$ cat src/rtl/sata_prim_pkg.sv
// Shared SATA primitive definitions: dword constants, prim_code values and
// receive-decoder state encodings. The TX primitive generator uses the same package.
package sata_prim_pkg;

    localparam logic [31:0] DW_ALIGN   = 32'h7B4A_4ABC;
    localparam logic [31:0] DW_SYNC    = 32'hB5B5_957C;
    localparam logic [31:0] DW_X_RDY   = 32'h5757_B57C;
    localparam logic [31:0] DW_R_RDY   = 32'h4A4A_957C;
    localparam logic [31:0] DW_SOF     = 32'h3737_B57C;
    localparam logic [31:0] DW_EOF     = 32'hD5D5_B57C;
    localparam logic [31:0] DW_HOLD    = 32'hD5D5_AA7C;
    localparam logic [31:0] DW_HOLDA   = 32'h9595_AA7C;
    localparam logic [31:0] DW_CONT    = 32'h9999_AA7C;
    localparam logic [31:0] DW_R_IP    = 32'h5555_B57C;
    localparam logic [31:0] DW_R_OK    = 32'h3535_B57C;
    localparam logic [31:0] DW_R_ERR   = 32'h5656_B57C;
    localparam logic [31:0] DW_WTRM    = 32'h5858_B57C;
    localparam logic [31:0] DW_DMAT    = 32'h3636_B57C;
    localparam logic [31:0] DW_PMREQ_P = 32'h1717_B57C;
    localparam logic [31:0] DW_PMREQ_S = 32'h7575_957C;
    localparam logic [31:0] DW_PMACK   = 32'h9595_957C;
    localparam logic [31:0] DW_PMNAK   = 32'hF5F5_957C;

    typedef enum logic [4:0] {
        PRIM_NONE    = 5'd0,
        PRIM_ALIGN   = 5'd1,
        PRIM_SYNC    = 5'd2,
        PRIM_X_RDY   = 5'd3,
        PRIM_R_RDY   = 5'd4,
        PRIM_SOF     = 5'd5,
        PRIM_EOF     = 5'd6,
        PRIM_HOLD    = 5'd7,
        PRIM_HOLDA   = 5'd8,
        PRIM_CONT    = 5'd9,
        PRIM_R_IP    = 5'd10,
        PRIM_R_OK    = 5'd11,
        PRIM_R_ERR   = 5'd12,
        PRIM_WTRM    = 5'd13,
        PRIM_DMAT    = 5'd14,
        PRIM_PMREQ_P = 5'd15,
        PRIM_PMREQ_S = 5'd16,
        PRIM_PMACK   = 5'd17,
        PRIM_PMNAK   = 5'd18,
        PRIM_UNKNOWN = 5'd31
    } prim_code_e;

    typedef enum logic [1:0] {
        ST_LINK_DOWN   = 2'd0,
        ST_NORMAL      = 2'd1,
        ST_CONT_ACTIVE = 2'd2
    } dec_state_e;

    // Primitives a CONT may stand in for; framing markers and unknowns may not.
    function automatic logic prim_repeatable(input prim_code_e c);
        case (c)
            PRIM_SYNC, PRIM_X_RDY, PRIM_R_RDY, PRIM_HOLD, PRIM_HOLDA,
            PRIM_R_IP, PRIM_R_OK, PRIM_R_ERR, PRIM_WTRM, PRIM_DMAT,
            PRIM_PMREQ_P, PRIM_PMREQ_S, PRIM_PMACK, PRIM_PMNAK: return 1'b1;
            default: return 1'b0;
        endcase
    endfunction

endpackage

$ cat src/rtl/sata_rx_prim_dec_if.sv
// Phy-side receive bus into the primitive decoder and its decoded outputs.
interface sata_rx_prim_dec_if
    import sata_prim_pkg::*;
#(
    parameter int C_ERRCNT_W = 16
);
    logic [31:0]           rxdata;
    logic                  rxdatak;
    logic                  link_up;
    logic                  prim_valid;
    prim_code_e            prim_code;
    logic                  data_valid;
    logic [31:0]           data_out;
    logic                  in_frame;
    logic                  dec_err;
    logic [C_ERRCNT_W-1:0] err_cnt;

    modport master (
        output rxdata, rxdatak, link_up,
        input  prim_valid, prim_code, data_valid, data_out, in_frame, dec_err, err_cnt
    );

    modport slave (
        input  rxdata, rxdatak, link_up,
        output prim_valid, prim_code, data_valid, data_out, in_frame, dec_err, err_cnt
    );
endinterface

$ cat src/rtl/sata_prim_lookup.sv
// Combinational dword-to-primitive lookup; non-K dwords map to PRIM_NONE.
module sata_prim_lookup
    import sata_prim_pkg::*;
(
    input  logic [31:0] i_dword,
    input  logic        i_k,
    output prim_code_e  o_code
);

    always_comb begin
        o_code = PRIM_NONE;
        if (i_k) begin
            case (i_dword)
                DW_ALIGN:   o_code = PRIM_ALIGN;
                DW_SYNC:    o_code = PRIM_SYNC;
                DW_X_RDY:   o_code = PRIM_X_RDY;
                DW_R_RDY:   o_code = PRIM_R_RDY;
                DW_SOF:     o_code = PRIM_SOF;
                DW_EOF:     o_code = PRIM_EOF;
                DW_HOLD:    o_code = PRIM_HOLD;
                DW_HOLDA:   o_code = PRIM_HOLDA;
                DW_CONT:    o_code = PRIM_CONT;
                DW_R_IP:    o_code = PRIM_R_IP;
                DW_R_OK:    o_code = PRIM_R_OK;
                DW_R_ERR:   o_code = PRIM_R_ERR;
                DW_WTRM:    o_code = PRIM_WTRM;
                DW_DMAT:    o_code = PRIM_DMAT;
                DW_PMREQ_P: o_code = PRIM_PMREQ_P;
                DW_PMREQ_S: o_code = PRIM_PMREQ_S;
                DW_PMACK:   o_code = PRIM_PMACK;
                DW_PMNAK:   o_code = PRIM_PMNAK;
                default:    o_code = PRIM_UNKNOWN;
            endcase
        end
    end

endmodule

$ cat src/rtl/sata_rx_prim_dec.sv
// SATA receive primitive decoder: CONT expansion, frame tracking, error counting.
//   state          | meaning
//   ST_LINK_DOWN   | link not up, outputs held at zero
//   ST_NORMAL      | primitives reported as received, frame payload passed
//   ST_CONT_ACTIVE | last primitive repeated every cycle, scrambled filler ignored
module sata_rx_prim_dec
    import sata_prim_pkg::*;
#(
    parameter int C_ERRCNT_W = 16
)(
    input logic              clk_75m,
    input logic              host_rst_n,
    sata_rx_prim_dec_if.slave rx
);

    prim_code_e            w_code;
    logic                  w_is_prim;
    dec_state_e            r_state, w_state_nxt;
    prim_code_e            r_last_prim, w_last_nxt;
    prim_code_e            r_prim_code, w_prim_code_nxt;
    logic                  r_in_frame, w_in_frame_nxt;
    logic                  r_prim_valid, w_prim_valid_nxt;
    logic                  r_data_valid, w_data_valid_nxt;
    logic                  r_dec_err, w_dec_err_nxt;
    logic [31:0]           r_data_out, w_data_out_nxt;
    logic [C_ERRCNT_W-1:0] r_err_cnt;

    sata_prim_lookup u_lookup (
        .i_dword (rx.rxdata),
        .i_k     (rx.rxdatak),
        .o_code  (w_code)
    );

    assign w_is_prim = (w_code != PRIM_NONE) && (w_code != PRIM_ALIGN) && (w_code != PRIM_CONT);

    always_comb begin
        w_state_nxt      = r_state;
        w_last_nxt       = r_last_prim;
        w_in_frame_nxt   = r_in_frame;
        w_prim_valid_nxt = 1'b0;
        w_prim_code_nxt  = PRIM_NONE;
        w_data_valid_nxt = 1'b0;
        w_data_out_nxt   = '0;
        w_dec_err_nxt    = 1'b0;
        if (!rx.link_up) begin
            w_state_nxt    = ST_LINK_DOWN;
            w_in_frame_nxt = 1'b0;
            w_last_nxt     = PRIM_NONE;
        end else begin
            case (r_state)
                ST_LINK_DOWN: w_state_nxt = ST_NORMAL;
                ST_NORMAL, ST_CONT_ACTIVE: begin
                    if (w_is_prim) begin
                        w_state_nxt      = ST_NORMAL;
                        w_prim_valid_nxt = 1'b1;
                        w_prim_code_nxt  = w_code;
                        w_last_nxt       = w_code;
                        case (w_code)
                            PRIM_SOF: begin
                                w_in_frame_nxt = 1'b1;
                                w_dec_err_nxt  = r_in_frame;
                            end
                            PRIM_EOF, PRIM_WTRM, PRIM_SYNC: w_in_frame_nxt = 1'b0;
                            PRIM_UNKNOWN: w_dec_err_nxt = 1'b1;
                            default: ;
                        endcase
                    end else if (r_state == ST_CONT_ACTIVE) begin
                        if (w_code != PRIM_ALIGN) begin
                            w_prim_valid_nxt = 1'b1;
                            w_prim_code_nxt  = r_last_prim;
                        end
                    end else if (w_code == PRIM_CONT) begin
                        if (prim_repeatable(r_last_prim)) begin
                            w_state_nxt      = ST_CONT_ACTIVE;
                            w_prim_valid_nxt = 1'b1;
                            w_prim_code_nxt  = r_last_prim;
                        end else begin
                            w_dec_err_nxt = 1'b1;
                        end
                    end else if (w_code == PRIM_NONE) begin
                        if (r_in_frame) begin
                            w_data_valid_nxt = 1'b1;
                            w_data_out_nxt   = rx.rxdata;
                        end else begin
                            w_dec_err_nxt = 1'b1;
                        end
                    end
                end
                default: w_state_nxt = ST_LINK_DOWN;
            endcase
        end
    end

    always_ff @(posedge clk_75m) begin
        if (!host_rst_n) begin
            r_state      <= ST_LINK_DOWN;
            r_last_prim  <= PRIM_NONE;
            r_prim_code  <= PRIM_NONE;
            r_in_frame   <= 1'b0;
            r_prim_valid <= 1'b0;
            r_data_valid <= 1'b0;
            r_dec_err    <= 1'b0;
            r_data_out   <= '0;
            r_err_cnt    <= '0;
        end else begin
            r_state      <= w_state_nxt;
            r_last_prim  <= w_last_nxt;
            r_prim_code  <= w_prim_code_nxt;
            r_in_frame   <= w_in_frame_nxt;
            r_prim_valid <= w_prim_valid_nxt;
            r_data_valid <= w_data_valid_nxt;
            r_dec_err    <= w_dec_err_nxt;
            r_data_out   <= w_data_out_nxt;
            if (w_dec_err_nxt && (r_err_cnt != '1))
                r_err_cnt <= r_err_cnt + {{(C_ERRCNT_W-1){1'b0}}, 1'b1};
        end
    end

    assign rx.prim_valid = r_prim_valid;
    assign rx.prim_code  = r_prim_code;
    assign rx.data_valid = r_data_valid;
    assign rx.data_out   = r_data_out;
    assign rx.in_frame   = r_in_frame;
    assign rx.dec_err    = r_dec_err;
    assign rx.err_cnt    = r_err_cnt;

endmodule

$ cat src/flat_wrapper.sv
// flat-port wrapper written by rule: the top's interface ports become plain ports
module sata_rx_prim_dec_flat import sata_prim_pkg::*;
#(
    parameter int C_ERRCNT_W = 16
)
  (clk_75m, host_rst_n, rx_rxdata, rx_rxdatak, rx_link_up, rx_prim_valid, rx_prim_code, rx_data_valid, rx_data_out, rx_in_frame, rx_dec_err, rx_err_cnt);
  sata_rx_prim_dec_if #(.C_ERRCNT_W(C_ERRCNT_W)) rx_i ();
  input logic clk_75m;
  input logic host_rst_n;
  input wire logic [$bits(rx_i.rxdata)-1:0] rx_rxdata;
  input wire logic [$bits(rx_i.rxdatak)-1:0] rx_rxdatak;
  input wire logic [$bits(rx_i.link_up)-1:0] rx_link_up;
  output wire logic [$bits(rx_i.prim_valid)-1:0] rx_prim_valid;
  output wire logic [$bits(rx_i.prim_code)-1:0] rx_prim_code;
  output wire logic [$bits(rx_i.data_valid)-1:0] rx_data_valid;
  output wire logic [$bits(rx_i.data_out)-1:0] rx_data_out;
  output wire logic [$bits(rx_i.in_frame)-1:0] rx_in_frame;
  output wire logic [$bits(rx_i.dec_err)-1:0] rx_dec_err;
  output wire logic [$bits(rx_i.err_cnt)-1:0] rx_err_cnt;
  assign rx_i.rxdata = rx_rxdata;
  assign rx_i.rxdatak = rx_rxdatak;
  assign rx_i.link_up = rx_link_up;
  assign rx_prim_valid = rx_i.prim_valid;
  assign rx_prim_code = rx_i.prim_code;
  assign rx_data_valid = rx_i.data_valid;
  assign rx_data_out = rx_i.data_out;
  assign rx_in_frame = rx_i.in_frame;
  assign rx_dec_err = rx_i.dec_err;
  assign rx_err_cnt = rx_i.err_cnt;
  sata_rx_prim_dec #(.C_ERRCNT_W(C_ERRCNT_W)) u_core (.clk_75m(clk_75m), .host_rst_n(host_rst_n), .rx(rx_i));
endmodule
$ cat config.mk
export PLATFORM = asap7
export DESIGN_NAME = sata_rx_prim_dec_flat
export DESIGN_NICKNAME = d
export VERILOG_FILES = /design/src/rtl/sata_prim_pkg.sv /design/src/rtl/sata_rx_prim_dec_if.sv /design/src/rtl/sata_prim_lookup.sv /design/src/rtl/sata_rx_prim_dec.sv /design/src/flat_wrapper.sv
export SDC_FILE = /design/constraint.sdc
export NUM_CORES = 1
export LEC_CHECK = 0
export ABC_AREA = 0
export BUFFER_PORTS_ARGS = -buffer_cell BUFx2_ASAP7_75t_R
export CAP_MARGIN = 20
export CORE_ASPECT_RATIO = 0.75
export CORE_MARGIN = 3
export CORE_UTILIZATION = 45
export CORNER = WC
export CTS_BUF_LIST = BUFx8_ASAP7_75t_R BUFx16f_ASAP7_75t_R
export DETAILED_ROUTE_END_ITERATION = 7
export PLACE_DENSITY = 0.67
export SLEW_MARGIN = 20
export SYNTH_ARGS = -nofsm -noshare
export SYNTH_HDL_FRONTEND = slang
export SYNTH_SLANG_ARGS = --single-unit
$ cat constraint.sdc
# times in ps, capacitances in fF
create_clock -name clk_75m -period 1930 [get_ports clk_75m]
set_input_delay 289.5 -clock clk_75m [delete_from_list [all_inputs] [get_ports clk_75m]]
set_output_delay 289.5 -clock clk_75m [all_outputs]
set_load 0.5 [all_outputs]
==> metrics.yaml, run 1 <==
yosys:
  synth.top_cell.area_share_pct: 32.84
  synth_compound_area_share_pct: 18.22
  yosys-top-cells-count: "INVx1 (85), DFFHQNx1 (65), AND2x2 (57)"
  synth.most_common_cell: "INVx1"
  syn-num-nets: 510
  ys.flop_type: "DFFHQNx1"
  synth_area_sq_um: 57.71
  ys_types: 42
  synth_cells: 474
  synthTopCellsByArea: "DFFHQNx1 (33%), AND2x2 (8.6%), INVx1 (6.4%)"
  synth_simple_gate_area_share_pct: 37.75
  synth_warnings: 1
  ys_ff_latch: 65
  synthArstFlopShare_pct: 0
  synth-xor-area-share_pct: 0.8590
  synthAdderAreaFrac_pct: 0
  synth_area_leader_cell: "DFFHQNx1"
  ys_seq_area_share_pct: 32.84
  synth_comb_area_leader: "simple AND/OR/NAND/NOR gates"
  syn_avg_cell_area_sq_um: 0.1217
placement:
  port_buffers: 92
  hpwl_microns: 1118
  gp_congestion: 0.5728
timing:
  hold_violations: 0
  period_share_pct: 49.29
  rsz0062_at_grt: "no"
  worst_slew_pin_slew_ps: 181.8
  fin_crit_ps: 951.2
  slew_headroom_pct: 43.19
  setup_viol: 0
  final.setup.tns_ps: 0
  drv_slew: 0
  skew_ps: 3.915
  whs_ps: 85.73
  max_clock_freq_mhz: 1051
worst_setup_path:
  startpoint_type: "input port"
  required_ps: 1996
  r2r_slack_ps: 1225
  worst-setup-path-type: "input port to flop"
  crit_chain: "BUFx2 > AND4x2 > AND3x2 > AND5x1 > AO32x2 > OR5x1 > OA211x2 > AND5x2 > OA31x2 > NAND2x1 > OA211x2"
  cp_max_fo: 23
  critPathMaxStageDelay_ps: 109
  slowest_stage: "OA31x2"
  cp_data_arrival_time_ps: 1018
  cp_common_cell: "OA211x2"
  critPathCaptureType: "flop"
die:
  initial_core_util_pct: 46.92
  core_area_sq_um: 123.0
  num_rows: 35
  io_pins: 93
  die_area_sq_um: 301.5
  die_width_microns: 19.08
  die_h_microns: 15.81
layout:
  num_antenna_cells: 0
  syn2layout_area_growth_pct: 15.08
  final_util_pct: 54.00
  fin_nets: 593
  drive_gt1_share_pct: 42.88
clock_network:
  cts_max_path_buffers: 2
  hold_buffers: 0
  cts-htree-levels: 3
  cts_tree: "built"
  worstSkewPairLatency_ps: 75
  clk_pin_slew_worst_paths_ps: 21
  cts_setup_buffers: 0
  cts.sinks: 65
  post_cts_resized: 0
  cts_inserted_buffers: 9
  cts_root_buf: "BUFx8"
grt:
  globalRouteOverflowTotal: 0
  grt_start_max_net_pins: 34
  m4_usage_pct: 4.510
  grt-busiest-layer: "M2"
  grt_util_m3_pct: 9.449
  m2_usage_pct: 11.18
  grt_pass1_vias: 4214
  track_usage_pct: 5.452
  grt_pass1_wl_microns: 2121
pwr:
  finalPower_mw: 0.06375
  p_leak_nw: 913.0
  irDropWorstVdd_uv: 340.8
  p_per_area_nw_per_um2: 960.0
outcome:
  status: "finished clean"
detailed_routing:
  dr.pass1.iters: 4
  antenna_left: 0
  via_count: 4445
  drc_errors: 0
  vias_per_cell: 7.033
  first_iter_violations: 110
  wl_per_cell_microns: 2.163
  wl_microns: 1367
hold_path:
  hold_class: "flop to flop"
job:
  cap_violations: 0
per-stage QoR:
stage | cells | setup WS (ps) | cell area, sq um
3_3_place_gp | 616 | 913.9 | 64.34
4_1_cts | 632 | 984.1 | 66.41
5_1_grt | 632 | 958.1 | 66.41
6_report | 632 | 978.8 | 66.41
3_5_place_dp | 616 | 905.9 | 64.34
2_1_floorplan | 474 | 1005 | 57.71
registers in the layout, indices dropped and copies added, names as in the netlist, named ones only:
register and flops:
u_core.rx.dec_err 1, u_core.r_state 2, u_core.rx.in_frame 1, u_core.rx.prim_code 5
u_core.rx.err_cnt 16, u_core.r_last_prim 5, u_core.rx.prim_valid 1, u_core.rx.data_valid 1
u_core.rx.data_out 32
final cells by class:
| class | count | area [sq um] |
|---|---|---|
| flip-flops and latches | 65 | 18.95 |
| clock buffers | 10 | 1.750 |
| well taps | 70 | 2.041 |
| repair buffers | 93 | 6.780 |
| multi-input cells | 302 | 32.79 |
| clock inverters | 6 | 0.3208 |
| fillers | 657 | 56.57 |
| inverters | 86 | 3.776 |
cell families after synthesis:
logic type             count (synthesis)
flip-flops                            65
AND/OR/NAND/NOR                      214
buffers and inverters                107
AO/OA/AOI/OAI                         85
XOR/XNOR                               3
worst paths after layout:
kind / to / cells after the start / startpoint
setup reg to reg: u_core.rx.err_cnt[5]$_SDFFE_PN0P_ / 10 / u_core.rx.err_cnt[0]$_SDFFE_PN0P_
hold / removal: u_core.rx.err_cnt[15]$_SDFFE_PN0P_ / 1 / u_core.rx.err_cnt[15]$_SDFFE_PN0P_
setup / recovery: u_core.rx.err_cnt[7]$_SDFFE_PN0P_ / 11 / rx_rxdata[29]
hold reg to reg: u_core.rx.err_cnt[15]$_SDFFE_PN0P_ / 1 / u_core.rx.err_cnt[15]$_SDFFE_PN0P_
layout by cell type (no fill, tap or decap), types with 7 or more instances in the layout:
master | Yosys | layout
AND4x2 | 12 | 12
NOR2x1 | 21 | 21
AND4x1 | 23 | 23
INVx1 | 85 | 88
OR3x1 | 7 | 7
AND3x2 | 9 | 9
BUFx8 | 0 | 10
AND5x1 | 8 | 8
NOR3x1 | 7 | 7
DFFHQNx1 | 65 | 65
OA211x2 | 16 | 16
BUFx2 | 12 | 93
AO21x1 | 16 | 16
AO32x1 | 9 | 9
OAI21x1 | 8 | 8
AND3x1 | 23 | 23
OR2x2 | 7 | 7
AND2x2 | 57 | 57
OA21x2 | 10 | 10
NAND2x1 | 22 | 22
report_power, final:
part           total, mW  internal [mW]  switching [mW]
clock network     0.0256         0.0143          0.0113
logic            0.00605        0.00218         0.00315
registers         0.0321         0.0317        0.000237
total             0.0638         0.0482          0.0147
per-layer routing:
| metal | vias up | wire length (microns) |
|---|---|---|
| M7 | - | 0 |
| M6 | 0 | 2 |
| M5 | 4 | 62 |
| M4 | 54 | 232 |
| M3 | 287 | 568 |
| M2 | 2300 | 500 |
| M1 | 1800 | - |
critical path, delay by kind of cell:
family	cells	cell delay, ps
compound gates	4	298
simple gates	6	390
buf+inv	1	34
No activity file was read; power rests on OpenSTA's default activity.
==> run 2, diff against run 1 <==
==> constraint.sdc (replaced) <==
# times in ps, capacitances in fF
create_clock -name clk_75m -period 940 [get_ports clk_75m]
set_input_delay 141 -clock clk_75m [delete_from_list [all_inputs] [get_ports clk_75m]]
set_output_delay 141 -clock clk_75m [all_outputs]
set_load 0.5 [all_outputs]
==> metrics.yaml, run 2 (same netlist as run 1, synthesis figures left out) <==
placement:
  place_area_sq_um: 64.34  # unchanged
  port_buffers: 92  # unchanged
  gp_congestion: 0.5719  # was 0.5728
  hpwl_microns: 1116  # was 1118 microns
worst_setup_path:
  cp_max_fo: 23  # unchanged
  crit_path_start: "rx_rxdata[29]"  # unchanged
  cp_common_cell: "OA211x2"  # unchanged
  r2r_start: "u_core.rx.err_cnt[0]$_SDFFE_PN0P_"  # unchanged
  cp_data_arrival_time_ps: 868  # was 1018 ps
  startpoint_type: "input port"  # unchanged
  r2r_slack_ps: 234  # was 1225 ps
  critPathCaptureType: "flop"  # unchanged
  required_ps: 1006  # was 1996 ps
  endpoint: "u_core.rx.err_cnt[8]$_SDFFE_PN0P_"  # was u_core.rx.err_cnt[7]$_SDFFE_PN0P_
  cpLargestDelayFamily: "simple AND/OR/NAND/NOR gates"  # unchanged
  path_buf_inv: 1  # unchanged
  slowest_stage: "OA31x2"  # unchanged
  worst-setup-path-type: "input port to flop"  # unchanged
  critPathMaxStageDelay_ps: 108  # was 109 ps
  r2r_cells: 10  # unchanged
  r2r-end: "u_core.rx.err_cnt[5]$_SDFFE_PN0P_"  # unchanged
  crit_cells: 11  # unchanged
  crit_chain: "BUFx2 > AND4x2 > AND3x2 > AND5x1 > AO32x2 > OR5x1 > OA211x2 > AND5x2 > OA31x2 > NAND2x1 > OA211x2"  # unchanged
timing:
  fin_crit_ps: 802.0
  skew_ps: 3.610  # was 3.915 ps
  slew_headroom_pct: 43.13  # was 43.19%
  final.setup.tns_ps: 0  # unchanged
  max_clock_freq_mhz: 1247
  drv_slew: 0  # unchanged
  rsz0062_at_grt: "no"  # unchanged
  setup_viol: 0  # unchanged
  hold_violations: 0  # unchanged
  worst_slew_pin_slew_ps: 182.0  # was 181.8 ps
  period_share_pct: 85.32
grt:
  globalRouteOverflowTotal: 0  # unchanged
  grt_pass1_vias: 4092  # was 4,214
  grt_start_max_net_pins: 34  # unchanged
  track_usage_pct: 5.489  # was 5.452%
  grt_pass1_wl_microns: 2123  # was 2121 microns
clock_network:
  hold_buffers: 0  # unchanged
  worstSkewPairLatency_ps: 74  # was 75 ps
  cts_root_buf: "BUFx8"  # unchanged
  cts_tree: "built"  # unchanged
  cts.sinks: 65  # unchanged
  cts-htree-levels: 3  # unchanged
  post_cts_resized: 0  # unchanged
  cts_setup_buffers: 0  # unchanged
  cts_max_path_buffers: 2  # unchanged
  clk_pin_slew_worst_paths_ps: 20  # was 21 ps
  cts_inserted_buffers: 9  # unchanged
pwr:
  irDropWorstVdd_uv: 562.1  # was 340.8 uV
  p_per_area_nw_per_um2: 1966  # was 960.0 nW/um^2
  p_leak_nw: 913.9  # was 913.0 nW
detailed_routing:
  antenna_left: 0  # unchanged
  wl_per_cell_microns: 2.133  # was 2.163 microns
  via_count: 4447  # was 4,445
  wl_microns: 1344  # was 1367 microns
  vias_per_cell: 7.059  # was 7.033
  dr.pass1.iters: 4  # unchanged
  first_iter_violations: 133  # was 110
  drc_errors: 0  # unchanged
layout:
  largest_register_ffs: 32  # unchanged
  num_antenna_cells: 0  # unchanged
  syn2layout_area_growth_pct: 15.06  # was 15.08%
  drive_gt1_share_pct: 42.68  # was 42.88%
  fillerInstances: 662  # was 657
  layout_common_cells: "BUFx2 (93), INVx1 (88), DFFHQNx1 (65)"  # unchanged
  fin_nets: 593  # unchanged
  final_area_sq_um: 66.40  # was 66.41 sq um
  final_common_cell: "BUFx2"  # unchanged
hold_path:
  hold_class: "flop to flop"  # unchanged
die:
  die_area_sq_um: 301.5  # unchanged
  die_width_microns: 19.08  # unchanged
  die_h_microns: 15.81  # unchanged
  initial_core_util_pct: 46.92  # unchanged
  io_pins: 93  # unchanged
  core_area_sq_um: 123.0  # unchanged
  num_rows: 35  # unchanged
job:
  cap_violations: 0  # unchanged
outcome:
  status: "finished clean"  # unchanged
run 2: through the flow:
stage / setup WS (ps) / std cells / hold slack, ps / power, mW / utilization [%]
finish: 138.0 / 630 / 85.00 / 0.1305 / 53.99
global route: 119.0 / 630 / 87.93 / 0.1341 / 53.99
CTS: 142.1 / 630 / 85.18 / 0.1314 / 53.99
detailed placement: 59.43 / 616 / 84.69 / 0.07952 / 52.32
global placement: 72.20 / 616 / 82.99 / 0.07942 / 52.32
floorplan: 163.1 / 474 / 80.61 / 0.07533 / -
run 2: power by group:
| part | internal [mW] | total, mW | switching [mW] | leakage (nW) |
|---|---|---|---|---|
| sequential | 0.0651 | 0.0657 | 0.000471 | 164 |
| combinational | 0.00448 | 0.0116 | 0.00643 | 713 |
| clock | 0.0314 | 0.0532 | 0.0218 | 37.4 |
run 2: worst min-delay path by stage:
stage	to	from	slack, ps	cells past startpoint
finish	u_core.rx.err_cnt[15]$_SDFFE_PN0P_	u_core.rx.err_cnt[15]$_SDFFE_PN0P_	85	1
global route	u_core.rx.err_cnt[15]$_SDFFE_PN0P_	u_core.rx.err_cnt[15]$_SDFFE_PN0P_	88	1
CTS	u_core.rx.err_cnt[15]$_SDFFE_PN0P_	u_core.rx.err_cnt[15]$_SDFFE_PN0P_	85	1
detailed placement	u_core.rx.err_cnt[15]$_SDFFE_PN0P_	u_core.rx.err_cnt[15]$_SDFFE_PN0P_	85	1
global placement	u_core.rx.err_cnt[15]$_SDFFE_PN0P_	u_core.rx.err_cnt[15]$_SDFFE_PN0P_	83	1
floorplan	u_core.rx.err_cnt[15]$_SDFFE_PN0P_	u_core.rx.err_cnt[15]$_SDFFE_PN0P_	81	1
run 2: final cells by class:
class	count	area [sq um]	share of cell area [%]
Multi-Input combinational cell	302	32.79	49.39
Sequential cell	65	18.95	28.55
Timing Repair Buffer	93	6.780	10.21
Inverter	86	3.776	5.687
Tap cell	70	2.041	3.074
Clock buffer	11	1.925	2.899
Clock inverter	3	0.1312	0.1976
run 2: metal layers:
metal / vias up / share of wire, % / routed length [microns] / global-route usage [%]
M6: 0 / 0 / 0 / 0
M5: 4 / 4.4 / 59 / 1.774
M4: 61 / 18 / 238 / 4.703
M3: 299 / 42 / 564 / 9.519
M1: 1798 / - / - / -
M7: - / 0 / 0 / 0
M2: 2285 / 36 / 481 / 11.09
